===== config.mk =====
export PLATFORM = asap7
export DESIGN_NAME = game_countdown_timer
export DESIGN_NICKNAME = d
export VERILOG_FILES = /design/src/rtl/game_pkg.sv /design/src/rtl/sec_tick_gen.sv /design/src/rtl/game_countdown_timer.sv
export SDC_FILE = /design/constraint.sdc
export NUM_CORES = 1
export LEC_CHECK = 0
export BUFFER_PORTS_ARGS = -buffer_cell BUFx2_ASAP7_75t_R
export CAP_MARGIN = 0
export CORE_MARGIN = 0.5
export CORE_UTILIZATION = 45
export CORNER = TC
export CTS_BUF_LIST = BUFx8_ASAP7_75t_R
export CTS_CLUSTER_SIZE = 30
export DETAILED_ROUTE_END_ITERATION = 8
export PLACE_DENSITY = 0.78
export SLEW_MARGIN = 10
export SYNTH_ARGS = -nofsm -noshare
export SYNTH_HDL_FRONTEND = slang
export SYNTH_SLANG_ARGS = --single-unit

===== constraint.sdc =====
# times in ps, capacitances in fF
create_clock -name clk -period 310 [get_ports clk]
set_input_delay 62 -clock clk [delete_from_list [all_inputs] [get_ports clk]]
set_output_delay 62 -clock clk [all_outputs]
set_load 1 [all_outputs]

===== src/rtl/game_pkg.sv =====
// ---------------------------------------------------------------------------
// game_pkg
// Shared definitions for the binary number game: the round timer state enum,
// the width of the seconds value, the round time constants used by the
// controller's time calculation, and the binary-to-BCD helper used by the
// countdown timer's optional display digits.
// ---------------------------------------------------------------------------
package game_pkg;

    localparam int TIME_W     = 5;
    localparam int TIME_START = 30;
    localparam int TIME_MIN   = 3;

    typedef enum logic [1:0] {
        IDLE    = 2'd0,
        RUN     = 2'd1,
        EXPIRED = 2'd2
    } state_e;

    // Splits a seconds value in 0..39 into {tens, ones} by compare/subtract.
    // Only the low nibble feeds the ones digit: subtracting 30, 20 or 10 is
    // done modulo 16 (30 = 14, 20 = 4, 10 = 10 mod 16), which gives the
    // exact digit because the true result always fits in 0..9.
    function automatic logic [7:0] bin_to_bcd(input logic [7:0] v);
        logic [3:0] tens;
        logic [3:0] ones;
        if (v >= 8'd30) begin
            tens = 4'd3;
            ones = v[3:0] - 4'd14;
        end else if (v >= 8'd20) begin
            tens = 4'd2;
            ones = v[3:0] - 4'd4;
        end else if (v >= 8'd10) begin
            tens = 4'd1;
            ones = v[3:0] - 4'd10;
        end else begin
            tens = 4'd0;
            ones = v[3:0];
        end
        return {tens, ones};
    endfunction

endpackage


===== src/rtl/sec_tick_gen.sv =====
// ---------------------------------------------------------------------------
// sec_tick_gen
// Seconds prescaler: counts 0..TICK_DIV-1 while enabled and flags the cycle
// on which it wraps back to 0.
//   clk  : system clock
//   rst  : synchronous active-high reset
//   clr  : clears the count to 0 (priority over en)
//   en   : advance the count this cycle
//   tick : high for the one enabled cycle in which the count wraps
// ---------------------------------------------------------------------------
module sec_tick_gen #(
    parameter int TICK_DIV = 50_000_000
) (
    input  logic clk,
    input  logic rst,
    input  logic clr,
    input  logic en,
    output logic tick
);

    localparam int CNT_W = (TICK_DIV > 2) ? $clog2(TICK_DIV) : 1;
    localparam logic [CNT_W-1:0] CNT_MAX = CNT_W'(TICK_DIV - 1);

    logic [CNT_W-1:0] cnt_q;
    logic [CNT_W-1:0] cnt_d;
    logic             wrap;

    // The wrap is the same cycle the top level consumes as a decrement, so
    // the next second starts counting from 0 on the following edge.
    always_comb begin
        wrap  = en && (cnt_q == CNT_MAX);
        cnt_d = cnt_q;
        if (clr) begin
            cnt_d = '0;
        end else if (en) begin
            cnt_d = wrap ? '0 : cnt_q + CNT_W'(1);
        end
    end

    always_ff @(posedge clk) begin
        if (rst) begin
            cnt_q <= '0;
        end else begin
            cnt_q <= cnt_d;
        end
    end

    assign tick = wrap && !clr;

endmodule


===== src/rtl/game_countdown_timer.sv =====
// ---------------------------------------------------------------------------
// game_countdown_timer
// Round countdown timer for the binary number game. Loads a round time in
// seconds on a rising edge of set_f, counts it down once per TICK_DIV clock
// cycles and raises end_f when it reaches zero.
//   clk       : system clock
//   rst       : synchronous active-high reset
//   set_f     : load request, rising edge loads set_v and starts the round
//   set_v     : round time in seconds
//   hold      : freezes the prescaler and the count while in RUN
//   end_f     : time expired (level)
//   running   : high while counting
//   remaining : seconds left
//   tick      : one-cycle pulse on each decrement
//   bcd_tens  : tens digit of remaining
//   bcd_ones  : ones digit of remaining
// Optional feature macro: GAME_TIMER_BCD_EN builds the registered BCD
// digits; without it bcd_tens/bcd_ones are tied to 0.
// ---------------------------------------------------------------------------
module game_countdown_timer
    import game_pkg::*;
#(
    parameter int TICK_DIV = 50_000_000,
    parameter int TIME_W   = game_pkg::TIME_W
) (
    input  logic              clk,
    input  logic              rst,
    input  logic              set_f,
    input  logic [TIME_W-1:0] set_v,
    input  logic              hold,
    output logic              end_f,
    output logic              running,
    output logic [TIME_W-1:0] remaining,
    output logic              tick,
    output logic [3:0]        bcd_tens,
    output logic [3:0]        bcd_ones
);

    state_e            state_q, state_d;
    logic              set_f_q;
    logic              end_q, end_d;
    logic              run_q, run_d;
    logic              tick_q, tick_d;
    logic [TIME_W-1:0] rem_q, rem_d;
    logic              load;
    logic              sec_tick;

    assign load = set_f && !set_f_q;

    sec_tick_gen #(
        .TICK_DIV(TICK_DIV)
    ) u_sec_tick_gen (
        .clk (clk),
        .rst (rst),
        .clr (load),
        .en  ((state_q == RUN) && !hold),
        .tick(sec_tick)
    );

    // Next-state logic: a load overrides everything, including a prescaler
    // wrap in the same cycle, so no decrement or tick is produced then.
    always_comb begin
        state_d = state_q;
        rem_d   = rem_q;
        end_d   = end_q;
        run_d   = run_q;
        tick_d  = 1'b0;
        if (load) begin
            if (set_v == '0) begin
                state_d = EXPIRED;
                rem_d   = '0;
                end_d   = 1'b1;
                run_d   = 1'b0;
            end else begin
                state_d = RUN;
                rem_d   = set_v;
                end_d   = 1'b0;
                run_d   = 1'b1;
            end
        end else if (state_q == RUN && sec_tick) begin
            rem_d  = rem_q - TIME_W'(1);
            tick_d = 1'b1;
            if (rem_q == TIME_W'(1)) begin
                state_d = EXPIRED;
                end_d   = 1'b1;
                run_d   = 1'b0;
            end
        end
    end

    always_ff @(posedge clk) begin
        if (rst) begin
            state_q <= IDLE;
            set_f_q <= 1'b0;
            rem_q   <= '0;
            end_q   <= 1'b0;
            run_q   <= 1'b0;
            tick_q  <= 1'b0;
        end else begin
            state_q <= state_d;
            set_f_q <= set_f;
            rem_q   <= rem_d;
            end_q   <= end_d;
            run_q   <= run_d;
            tick_q  <= tick_d;
        end
    end

    assign end_f     = end_q;
    assign running   = run_q;
    assign remaining = rem_q;
    assign tick      = tick_q;

`ifdef GAME_TIMER_BCD_EN
    logic [3:0] bcd_tens_q, bcd_tens_d;
    logic [3:0] bcd_ones_q, bcd_ones_d;
    logic [7:0] bcd_pair;

    // Converting the next value keeps the digits aligned with remaining.
    always_comb begin
        bcd_pair   = bin_to_bcd(8'(rem_d));
        bcd_tens_d = bcd_pair[7:4];
        bcd_ones_d = bcd_pair[3:0];
    end

    always_ff @(posedge clk) begin
        if (rst) begin
            bcd_tens_q <= '0;
            bcd_ones_q <= '0;
        end else begin
            bcd_tens_q <= bcd_tens_d;
            bcd_ones_q <= bcd_ones_d;
        end
    end

    assign bcd_tens = bcd_tens_q;
    assign bcd_ones = bcd_ones_q;
`else
    assign bcd_tens = 4'd0;
    assign bcd_ones = 4'd0;
`endif

endmodule


==> key figures, run 1 <==
Run status
  – Outcome: finished, violations left
  – Failing checks: setup timing

Clocking
  – Cts bufs inserted: 5
  – CTS HTree Levels: 2
  – Clk root buf: BUFx8
  – Cts hold-fix bufs: 0
  – Longest Clk Path Bufs: 2
  – Worst skew pair latency: 47 ps
  – CTS clk-pin slew, worst paths: roughly 14 ps
  – Clock sink count: 35
  – CTS tree: built

Route
  – M4 WL: ~38 um
  – Via count: 2012
  – Antenna-violating nets left: 0
  – # DRC: 0
  – Initial DRC Count: 48
  – M2 WL: 185 um
  – DRT Pass-1 Iters: 2
  – Via density: 6.35
  – Drt total wl: 470 um
  – Mean routed wirelength per cell: between 1 and 1.5 um
  – M3 routed wirelength: between 200 and 250 um

Yosys
  – Number of synthesized register bits: 35
  – Synth top area share: 0.384
  – Post-synthesis xor/xnor area fraction: 0.0795
  – Simple-gate portion of the synthesized area: 0.374
  – Post-synthesis compound-gate area fraction: 0.0911
  – Synth area leader: DFFHQNx1
  – Post-Syn Area per Cell: 0.129 sq um
  – Largest family of logic cells by synthesized area: simple AND/OR/NAND/NOR gates
  – Synth unique cells: 32
  – Synth Cell Area: 26.6 sq um
  – Synthesized instance count: roughly 210
  – Synth warn: 1
  – Post-synthesis sequential area ratio: 0.384
  – Synth top area cells: DFFHQNx1, OR3x1, AND3x1, OR4x1, OAI21x1
  – Adder-Cell Fraction of Synth Area: 0

Worst setup path
  – Worst reg2reg setup slack: -2 ps
  – Critical path peak fanout: 6
  – Arrival time at the worst endpoint: 348 ps
  – Critical path origin: u_sec_tick_gen.cnt_q[0]
  – Critical Path RT: 346 ps
  – Path depth of the worst reg2reg path: 6
  – Element type at the critical path start: flip-flop
  – Reg2reg start: u_sec_tick_gen.cnt_q[0]
  – Crit Path Category: flip-flop to flip-flop
  – Setup crit end kind: flip-flop

Timing
  – Final WS setup: -2.00 ps
  – Post-layout min period: 312 ps
  – RSZ-0062 raised after global routing: yes
  – Hold Vio Cnt, Final: 0
  – Post-Route Setup TNS: -2.00 ps
  – Final worst path period share: 1.01
  – Final Max Slew Viols: 0
  – Final setup violation count: 1
  – Slew margin rel.: 0.766
  – Max frequency: 3210 MHz
  – Clock skew: about 2.4 ps
  – Worst-Margin Slew: 75.0 ps

Layout
  – Commonest non-fill, non-tap cells in the layout: BUFx3, DFFHQNx1, OR3x1, AND3x1, BUFx2
  – Share of post-route cells with drive strength above 1: 0.383
  – Final #Nets: 269
  – # fillers: 311
  – # diodes: 0
  – Most common cell after layout, fill and taps aside: BUFx3
  – Area delta synth->final: 24.7%

Global route
  – Total Routing Usage GR: 0.0829
  – First-pass GRT wire length: 801 um
  – GR Overflow Total: 0
  – Vias in the first global route: approximately 1.9k
  – Largest net degree at the start of global routing: 21

Min path
  – Hold Crit Class: primary input to flip-flop
  – WHS Path Cells: 2
  – Hold Crit Start: rst

Pwr
  – Tot Pwr: 0.000262 W
  – PD cells: 7910 nW/um^2
  – Worst ir drop on vdd: slightly below 4 mV
  – Leakage power figure: ~34 nW

Floorplanning
  – Core area: 57.6 sq um
  – # rows: 28
  – I/O Pins: 25
  – Die Area: about 75 sq um
  – Die Y: 8.69 um
  – Initial cell density of the core: 0.462
  – Die width: 8.69 um

Placed design
  – I/O Buffers: 16
  – Placer Congestion: 0.518
  – DP Wirelength: 357 um

Run
  – Max Cap Viol: 0
==> cell usage after synthesis <==
cell and instances:
AND3x1 21, DFFHQNx1 35, OA21x2 1, AND2x4 1, OR4x1 16, INVx2 2
OAI21x1 10, XNOR2x2 4, AND4x1 3, AO22x2 1, BUFx6f 2, INVx1 13
AOI21x1 1, NOR2x1 3, AO32x1 1, OR5x1 4, XOR2x2 7, AND2x2 11
AND5x1 1, XNOR2x1 2, TIELOx1 1, BUFx2 11, OR3x1 26, AO22x1 1
NOR3x1 1, AO21x1 3, NAND2x1 13, OA211x2 2, BUFx3 1, OR2x2 6
OAI22x1 1, OR3x2 1
==> state kept, by name, summed over array words and instances, names as in the netlist <==
name	cells
remaining	5
running	1
set_f_q	1
state_q	1
tick	1
u_sec_tick_gen.cnt_q	26
==> per-stage QoR <==
stage / util / hold WS (ps) / std cells / setup slack [ps] / instance area (sq um)
floorplan: - / 57.3 / 213 / -10.3 / 26.9
global placement: 0.545 / 64.4 / 304 / -7.86 / 31.4
detailed placement: 0.545 / 66.0 / 304 / -11.0 / 31.4
CTS: 0.566 / 30.6 / 313 / 0.186 / 32.6
global route: 0.576 / 31.0 / 317 / -7.38 / 33.1
finish: 0.576 / 31.4 / 317 / -2.00 / 33.1
==> metal layers <==
metal / vias up / global-route usage / part of all wire
M1: 814 / - / -
M2: 1043 / 0.191 / 0.39
M3: 131 / 0.159 / 0.49
M4: 24 / 0.0238 / 0.081
M5: 0 / 0.0323 / 0.034
M6: 0 / 0 / 0
M7: - / 0 / 0
==> logic make-up after synthesis <==
group,after synthesis
compound gates,21
buf+inv,29
other cells,1
simple gates,107
xor+xnor,13
flops,35
==> critical path, cell delays in order, from the launching register on <==
cell,delay (ps)
DFFHQNx1,54
OR4x1,41
OR4x1,53
OR4x1,48
OR3x2,48
XOR2x2,37
AND2x2,19
==> where the power goes <==
group	switching (W)	internal, W	total (W)
Combinational	0.0000110	0.00000988	0.0000209
Sequential	0.00000232	0.000137	0.000139
Clock	0.0000452	0.0000568	0.000102
Total	0.0000585	0.000204	0.000262
==> repair_timing <==
| action | in CTS | in global routing |
|---|---|---|
| setup buffers | 1 | 3 |
| pin swaps | 3 | 10 |
| endpoints found under the setup margin | 14 | 14 |
| gates resized for setup | 1 | 6 |
| cloned | 0 | 1 |
==> area by class of cell <==
type / count / area (sq um) / share of cell area
tie cells: 8 / 0.350 / 0.0106
flip-flops and latches: 35 / 10.2 / 0.308
clock buffers: 5 / 0.875 / 0.0264
inverters: 15 / 0.685 / 0.0207
repair buffers: 53 / 4.46 / 0.135
well taps: 56 / 1.63 / 0.0493
clock inverters: 3 / 0.146 / 0.00440
multi-input cells: 142 / 14.8 / 0.446
==> worst paths after layout <==
path	to
setup / recovery	u_sec_tick_gen.cnt_q[20]
hold / removal	running
setup reg to reg	u_sec_tick_gen.cnt_q[20]
hold reg to reg	u_sec_tick_gen.cnt_q[5]
Note: power is estimated with default switching activity, not from simulation.
==> run 2: changes to the inputs <==
Settings changed: ABC_AREA set to 1.
==> run 2 against run 1 <==
  * The run now ends clean
  * First-iteration DRC count is 15% higher
  * Critical path depth rose by 2
  * Flip-flop and latch count stayed put
  * Cell area grew 15%
  * Fmax rose by 11%
  * Power increased by 11%
  * Worst setup slack better by 32 ps
  * Clock skew grew 0.56 ps
  * Clock power grew 11%
  * Synthesized cell count rose by 39%
  * Global-route usage shrank 0.66 points
  * Sequential share of layout area shrank 3.9 points
  * Largest power group unchanged
==> key figures, run 2 <==
Route
  – Antenna-violating nets left: 0
  – # DRC: 0
  – Mean routed wirelength per cell: 1.52 um
  – Via count: 2372
  – M3 routed wirelength: 276 um
  – M4 WL: 34 um
  – DRT Pass-1 Iters: 2
  – Initial DRC Count: 55
  – Drt total wl: 560 um
  – Via density: 6.43
  – M2 WL: 233 um

Placed design
  – DP Wirelength: 440 um
  – Placed inst area: roughly 37 sq um
  – Dpl ws: 17.7 ps
  – I/O Buffers: 16
  – Placed cells: 362
  – Placer Congestion: 0.519

Clocking
  – # Post-CTS Setup Buffers: 0
  – Longest Clk Path Bufs: 2
  – Cts bufs inserted: 5
  – Worst skew pair latency: roughly 48 ps
  – CTS tree: built
  – Clk root buf: BUFx8
  – Cts hold-fix bufs: 0
  – CTS clk-pin slew, worst paths: ~15 ps
  – CTS HTree Levels: 2
  – # resized after CTS: 0
  – Clock sink count: 35

Layout
  – Cell Count, Final, Fillers Out: 369
  – # diodes: 0
  – Max FFs per register: 26
  – Final #Nets: 314
  – Top reg by flops: u_sec_tick_gen.cnt_q
  – Area delta synth->final: 10.4%
  – Share of post-route cells with drive strength above 1: 0.243
  – Commonest non-fill, non-tap cells in the layout: INVx1, DFFHQNx1, NOR2x1, AND3x1, NAND2x1
  – Final instance area: 38.0 sq um

Floorplanning
  – # rows: 32
  – Core area: 75.1 sq um
  – Die Area: ~95 sq um
  – I/O Pins: 25
  – Die Y: 9.75 um
  – Initial cell density of the core: 0.458
  – Die width: just under 10 um

Yosys
  – Synth top area share: 0.296
  – Number of synthesized register bits: 35
  – Synth Cell Area: 34.4 sq um
  – Synth cell count leaders: DFFHQNx1, INVx1, NOR2x1
  – Synth area leader: DFFHQNx1
  – Synth warn: 1
  – Synth unique cells: 31
  – Synth Flop Type: DFFHQNx1
  – Synthesized instance count: 286
  – Async SR Flop Fraction: 0
  – Post-synthesis sequential area ratio: 0.296
  – Post-Syn Area per Cell: 0.120 sq um
  – Synth top area cells: DFFHQNx1, NOR2x1, AND3x1, NAND2x1, AOI21x1

Pwr
  – PD cells: 7640 nW/um^2
  – Leakage power figure: 29.6 nW
  – Worst ir drop on vdd: 2.41 mV
  – Tot Pwr: 0.000291 W

Timing
  – Max frequency: ~3600 MHz
  – RSZ-0062 raised after global routing: no
  – Clock skew: about 3.0 ps
  – Hold Vio Cnt, Final: 0
  – Worst-Margin Slew: 86.8 ps
  – Post-layout min period: 280 ps
  – Final Max Slew Viols: 0
  – Post-Route Setup TNS: 0 ps
  – Final worst path period share: 0.903
  – Final setup violation count: 0
  – Slew margin rel.: 0.729
  – Final WS setup: 30.0 ps

Worst setup path
  – Crit Path Category: flip-flop to flip-flop
  – Element type at the critical path start: flip-flop
  – CP Buf/Inv Count: 2
  – Critical Path RT: roughly 350 ps
  – Critical path peak fanout: 8
  – Arrival time at the worst endpoint: around 320 ps
  – Setup crit end kind: flip-flop
  – Critical path, cell by cell: INVx1 -> AND4x1 -> NAND2x1 -> NOR2x1 -> AOI21x1 -> BUFx3 -> AO21x1 -> NOR2x1
  – Most used cell, CP: NOR2x1
  – Largest stage delay on the critical path: 69 ps
  – Slowest cell on the critical path: DFFHQNx1
  – Top Family by Delay on Critical Path: simple AND/OR/NAND/NOR gates

Global route
  – Largest net degree at the start of global routing: 12
  – Total Routing Usage GR: 0.0763
  – GR Overflow Total: 0
  – Vias in the first global route: 2204
  – First-pass GRT wire length: 947 um

Min path
  – Hold Crit Class: primary input to flip-flop

Run
  – Max Cap Viol: 0

Run status
  – Outcome: finished, final reports clean
==> run 2: cell types whose count changed in the layout (fill, tap and decap cells not counted), sizes merged, moves of 7 or more <==
cell   delta
AOI21    +16
NOR2     +37
NAND3     +8
OA21      +7
NAND2    +10
OR4      -15
NOR3      +8
BUF      -31
AND3      +7
OR3      -21
INV      +24
==> run 2: final timing paths <==
check                                 from                       to  slack, ps  cells past startpoint
hold / removal                         rst                  running         35                      2
setup reg to reg  u_sec_tick_gen.cnt_q[17]             remaining[0]         30                      8
hold reg to reg    u_sec_tick_gen.cnt_q[3]  u_sec_tick_gen.cnt_q[3]         54                      1
setup / recovery  u_sec_tick_gen.cnt_q[17]             remaining[0]         30                      8
==> run 2: cell families (layout without fill, tap and decap cells) <==
kind of cell,after synthesis,count (layout),synth area share
compound gates,49,49,0.158
xor+xnor,6,6,0.0280
buf+inv,57,69,0.0974
flops,35,35,0.296
other cells,1,8,0.00127
simple gates,138,138,0.418
==> run 2: power breakdown <==
part           switching [W]  total [W]  internal [W]  leakage, nW
clock network      0.0000465   0.000113     0.0000664         1.48
registers         0.00000378   0.000141      0.000137         7.71
logic              0.0000203  0.0000365     0.0000162         20.4
==> run 2: metal layers <==
| metal | track usage | vias to the layer above | share of wire |
|---|---|---|---|
| M5 | 0.0251 | 0 | 0.027 |
| M6 | 0 | 0 | 0 |
| M4 | 0.0165 | 24 | 0.061 |
| M3 | 0.149 | 100 | 0.49 |
| M1 | - | 951 | - |
| M7 | 0 | - | 0 |
| M2 | 0.180 | 1297 | 0.42 |
==> run 2: layout make-up <==
cell class	instances	area [sq um]
clock buffer	6	1.05
clock inverter	1	0.0583
fill	382	37.1
inverter	41	2.00
multi-input combinational	193	20.8
sequential	35	10.2
tap	64	1.87
tie	8	0.350
timing repair buffer	21	1.66
==> run 2: stage by stage <==
step	hold slack [ps]	utilization
after global placement	53.4	0.491
final	34.6	0.506
after CTS	32.9	0.506
after floorplan	52.3	-
after global routing	35.7	0.506
after detailed placement	54.2	0.491
==> run 3: changes to the inputs <==
Settings changed: BUFFER_PORTS_ARGS -buffer_cell BUFx2_ASAP7_75t_R to not set, DONT_BUFFER_PORTS set to 1, PLACE_DENSITY 0.78 to 0.74.
==> run 3 against run 2 <==
  * Non-clock buffer count fell by 17
  * Power is 3.1% lower
  * Wire length down 2.3%
  * Critical path depth fell by 1
  * Clock skew shrank 0.35 ps
  * Largest cell class unchanged
  * Via count is 6.2% lower
  * Critical endpoint is now u_sec_tick_gen.cnt_q[19]
  * Global-route usage down 0.24 points
==> key figures, run 3 (synthesized netlist as in run 2, its figures left out) <==
Pwr
  – Leakage power figure: 28.0 nW
  – Clk network pwr share: 0.389
  – PD cells: approximately 7700 nW/um^2
  – Worst ir drop on vdd: 2.52 mV
  – Sequential share of power: 0.501
  – Net Sw Frac: 0.258
  – Pint: 0.000209 W
  – Combinational power share: 0.110
  – P_sw: 0.0000726 W

Floorplanning
  – # rows: 32
  – Die Y: slightly below 10 um
  – Die Area: 95.0 sq um
  – Initial cell density of the core: 0.458
  – Die width: 9.75 um
  – Core area: approximately 75 sq um
  – I/O Pins: 25

Clocking
  – Clock sink count: 35
  – Clk root buf: BUFx8
  – Cts bufs inserted: 5
  – Cts hold-fix bufs: 0
  – # Post-CTS Setup Buffers: 0
  – CTS tree: built
  – Longest Clk Path Bufs: 2
  – # resized after CTS: 0
  – CTS HTree Levels: 2
  – CTS clk-pin slew, worst paths: 16 ps
  – Worst skew pair latency: 48 ps

Global route
  – Vias in the first global route: just over 2k
  – Total Routing Usage GR: 0.0739
  – Largest net degree at the start of global routing: 13
  – GR Overflow Total: 0
  – First-pass GRT wire length: 909 um

Timing
  – Final Max Slew Viols: 0
  – Worst-Margin Slew: 86.6 ps
  – Post-Route Setup TNS: 0 ps
  – Max frequency: 3630 MHz
  – Final worst path period share: 0.887
  – Slew margin rel.: 0.729
  – RSZ-0062 raised after global routing: no
  – Hold Vio Cnt, Final: 0
  – Final setup violation count: 0
  – Clock skew: 2.61 ps
  – Post-layout min period: 275 ps

Layout
  – Area delta synth->final: 6.61%
  – Share of post-route cells with drive strength above 1: 0.201
  – # diodes: 0
  – Top reg by flops: u_sec_tick_gen.cnt_q
  – Max FFs per register: 26
  – Final instance area: between 30 and 40 sq um
  – Final #Nets: 297
  – Commonest non-fill, non-tap cells in the layout: INVx1, DFFHQNx1, NOR2x1, AND3x1, NAND2x1

Min path
  – WHS Path Cells: 1
  – Hold Crit Start: rst
  – Hold Path Sink: running
  – Hold Crit Class: primary input to flip-flop

Worst setup path
  – Worst reg2reg setup slack: 35 ps
  – Crit Path Category: flip-flop to flip-flop
  – Element type at the critical path start: flip-flop
  – Reg2reg start: u_sec_tick_gen.cnt_q[0]
  – Critical path peak fanout: 6
  – Path depth of the worst reg2reg path: 7
  – Arrival time at the worst endpoint: 316 ps
  – Critical Path RT: 351 ps
  – Setup crit end kind: flip-flop
  – Reg2reg end: u_sec_tick_gen.cnt_q[19]

Placed design
  – I/O Buffers: 0
  – DP Wirelength: 442 um
  – Placed inst area: 35.6 sq um
  – Placer Congestion: 0.507

Route
  – Mean routed wirelength per cell: about 1.5 um
  – Via density: approximately 6.3
  – Via count: 2224
  – DRT Pass-1 Iters: 2
  – Initial DRC Count: 16
  – Antenna-violating nets left: 0
  – Drt total wl: approximately 550 um
  – # DRC: 0

Run
  – Max Cap Viol: 0

Run status
  – Outcome: finished, final reports clean
## run 3: cell types whose count changed in the layout (fill, tap and decap cells not counted), sizes merged
cell	delta
BUF	-18
INV	+2
## run 3: how the worst max path moves through the flow
stage                       startpoint                  endpoint
2_1_floorplan               state_q[1]  u_sec_tick_gen.cnt_q[15]
3_3_place_gp                state_q[1]              remaining[4]
4_1_cts        u_sec_tick_gen.cnt_q[0]  u_sec_tick_gen.cnt_q[19]
6_report       u_sec_tick_gen.cnt_q[0]  u_sec_tick_gen.cnt_q[19]
5_1_grt                     state_q[1]              remaining[4]
3_5_place_dp                state_q[1]              remaining[4]
## run 3: final cells by class
cell class	instances	area, sq um
inverters	41	2.00
fillers	400	38.4
clock buffers	5	0.875
repair buffers	4	0.350
clock inverters	3	0.233
tie cells	8	0.350
multi-input cells	193	20.8
flip-flops and latches	35	10.2
well taps	64	1.87
## run 3: critical path, stage by stage, from the launching register on
cell and delay [ps]:
DFFHQNx1 72, NOR2x2 21, AND2x2 34, AND3x1 31, NAND2x1 10, OAI21x1 36, BUFx3 41, NOR3x1 20
## run 3: through the flow
step           utilization  cells  total power, W  hold WS [ps]  worst slack (ps)
2_1_floorplan            -    293        0.000176          52.3              58.0
3_3_place_gp         0.474    345        0.000176          53.3              36.3
3_5_place_dp         0.474    345        0.000176          54.2              33.6
4_1_cts              0.489    353        0.000283          5.28              33.8
5_1_grt              0.489    353        0.000288          5.57              25.3
6_report             0.489    353        0.000282          5.84              34.9
## run 3: routing by layer
layer  vias up  global-route usage  wire length (um)
M1         918                   -                 -
M2        1174               0.171               219
M3         108               0.145               266
M4          24              0.0194                42
M5           0              0.0229                18
M6           0                   0                 0
M7           -                   0                 0
## run 3: power by group through the flow
stage          clock (W)  sequential, W  combinational (W)
6_report        0.000110       0.000141          0.0000310
5_1_grt         0.000115       0.000141          0.0000328
4_1_cts         0.000111       0.000141          0.0000312
3_5_place_dp           0       0.000145          0.0000310
3_3_place_gp           0       0.000145          0.0000310
2_1_floorplan          0       0.000145          0.0000310
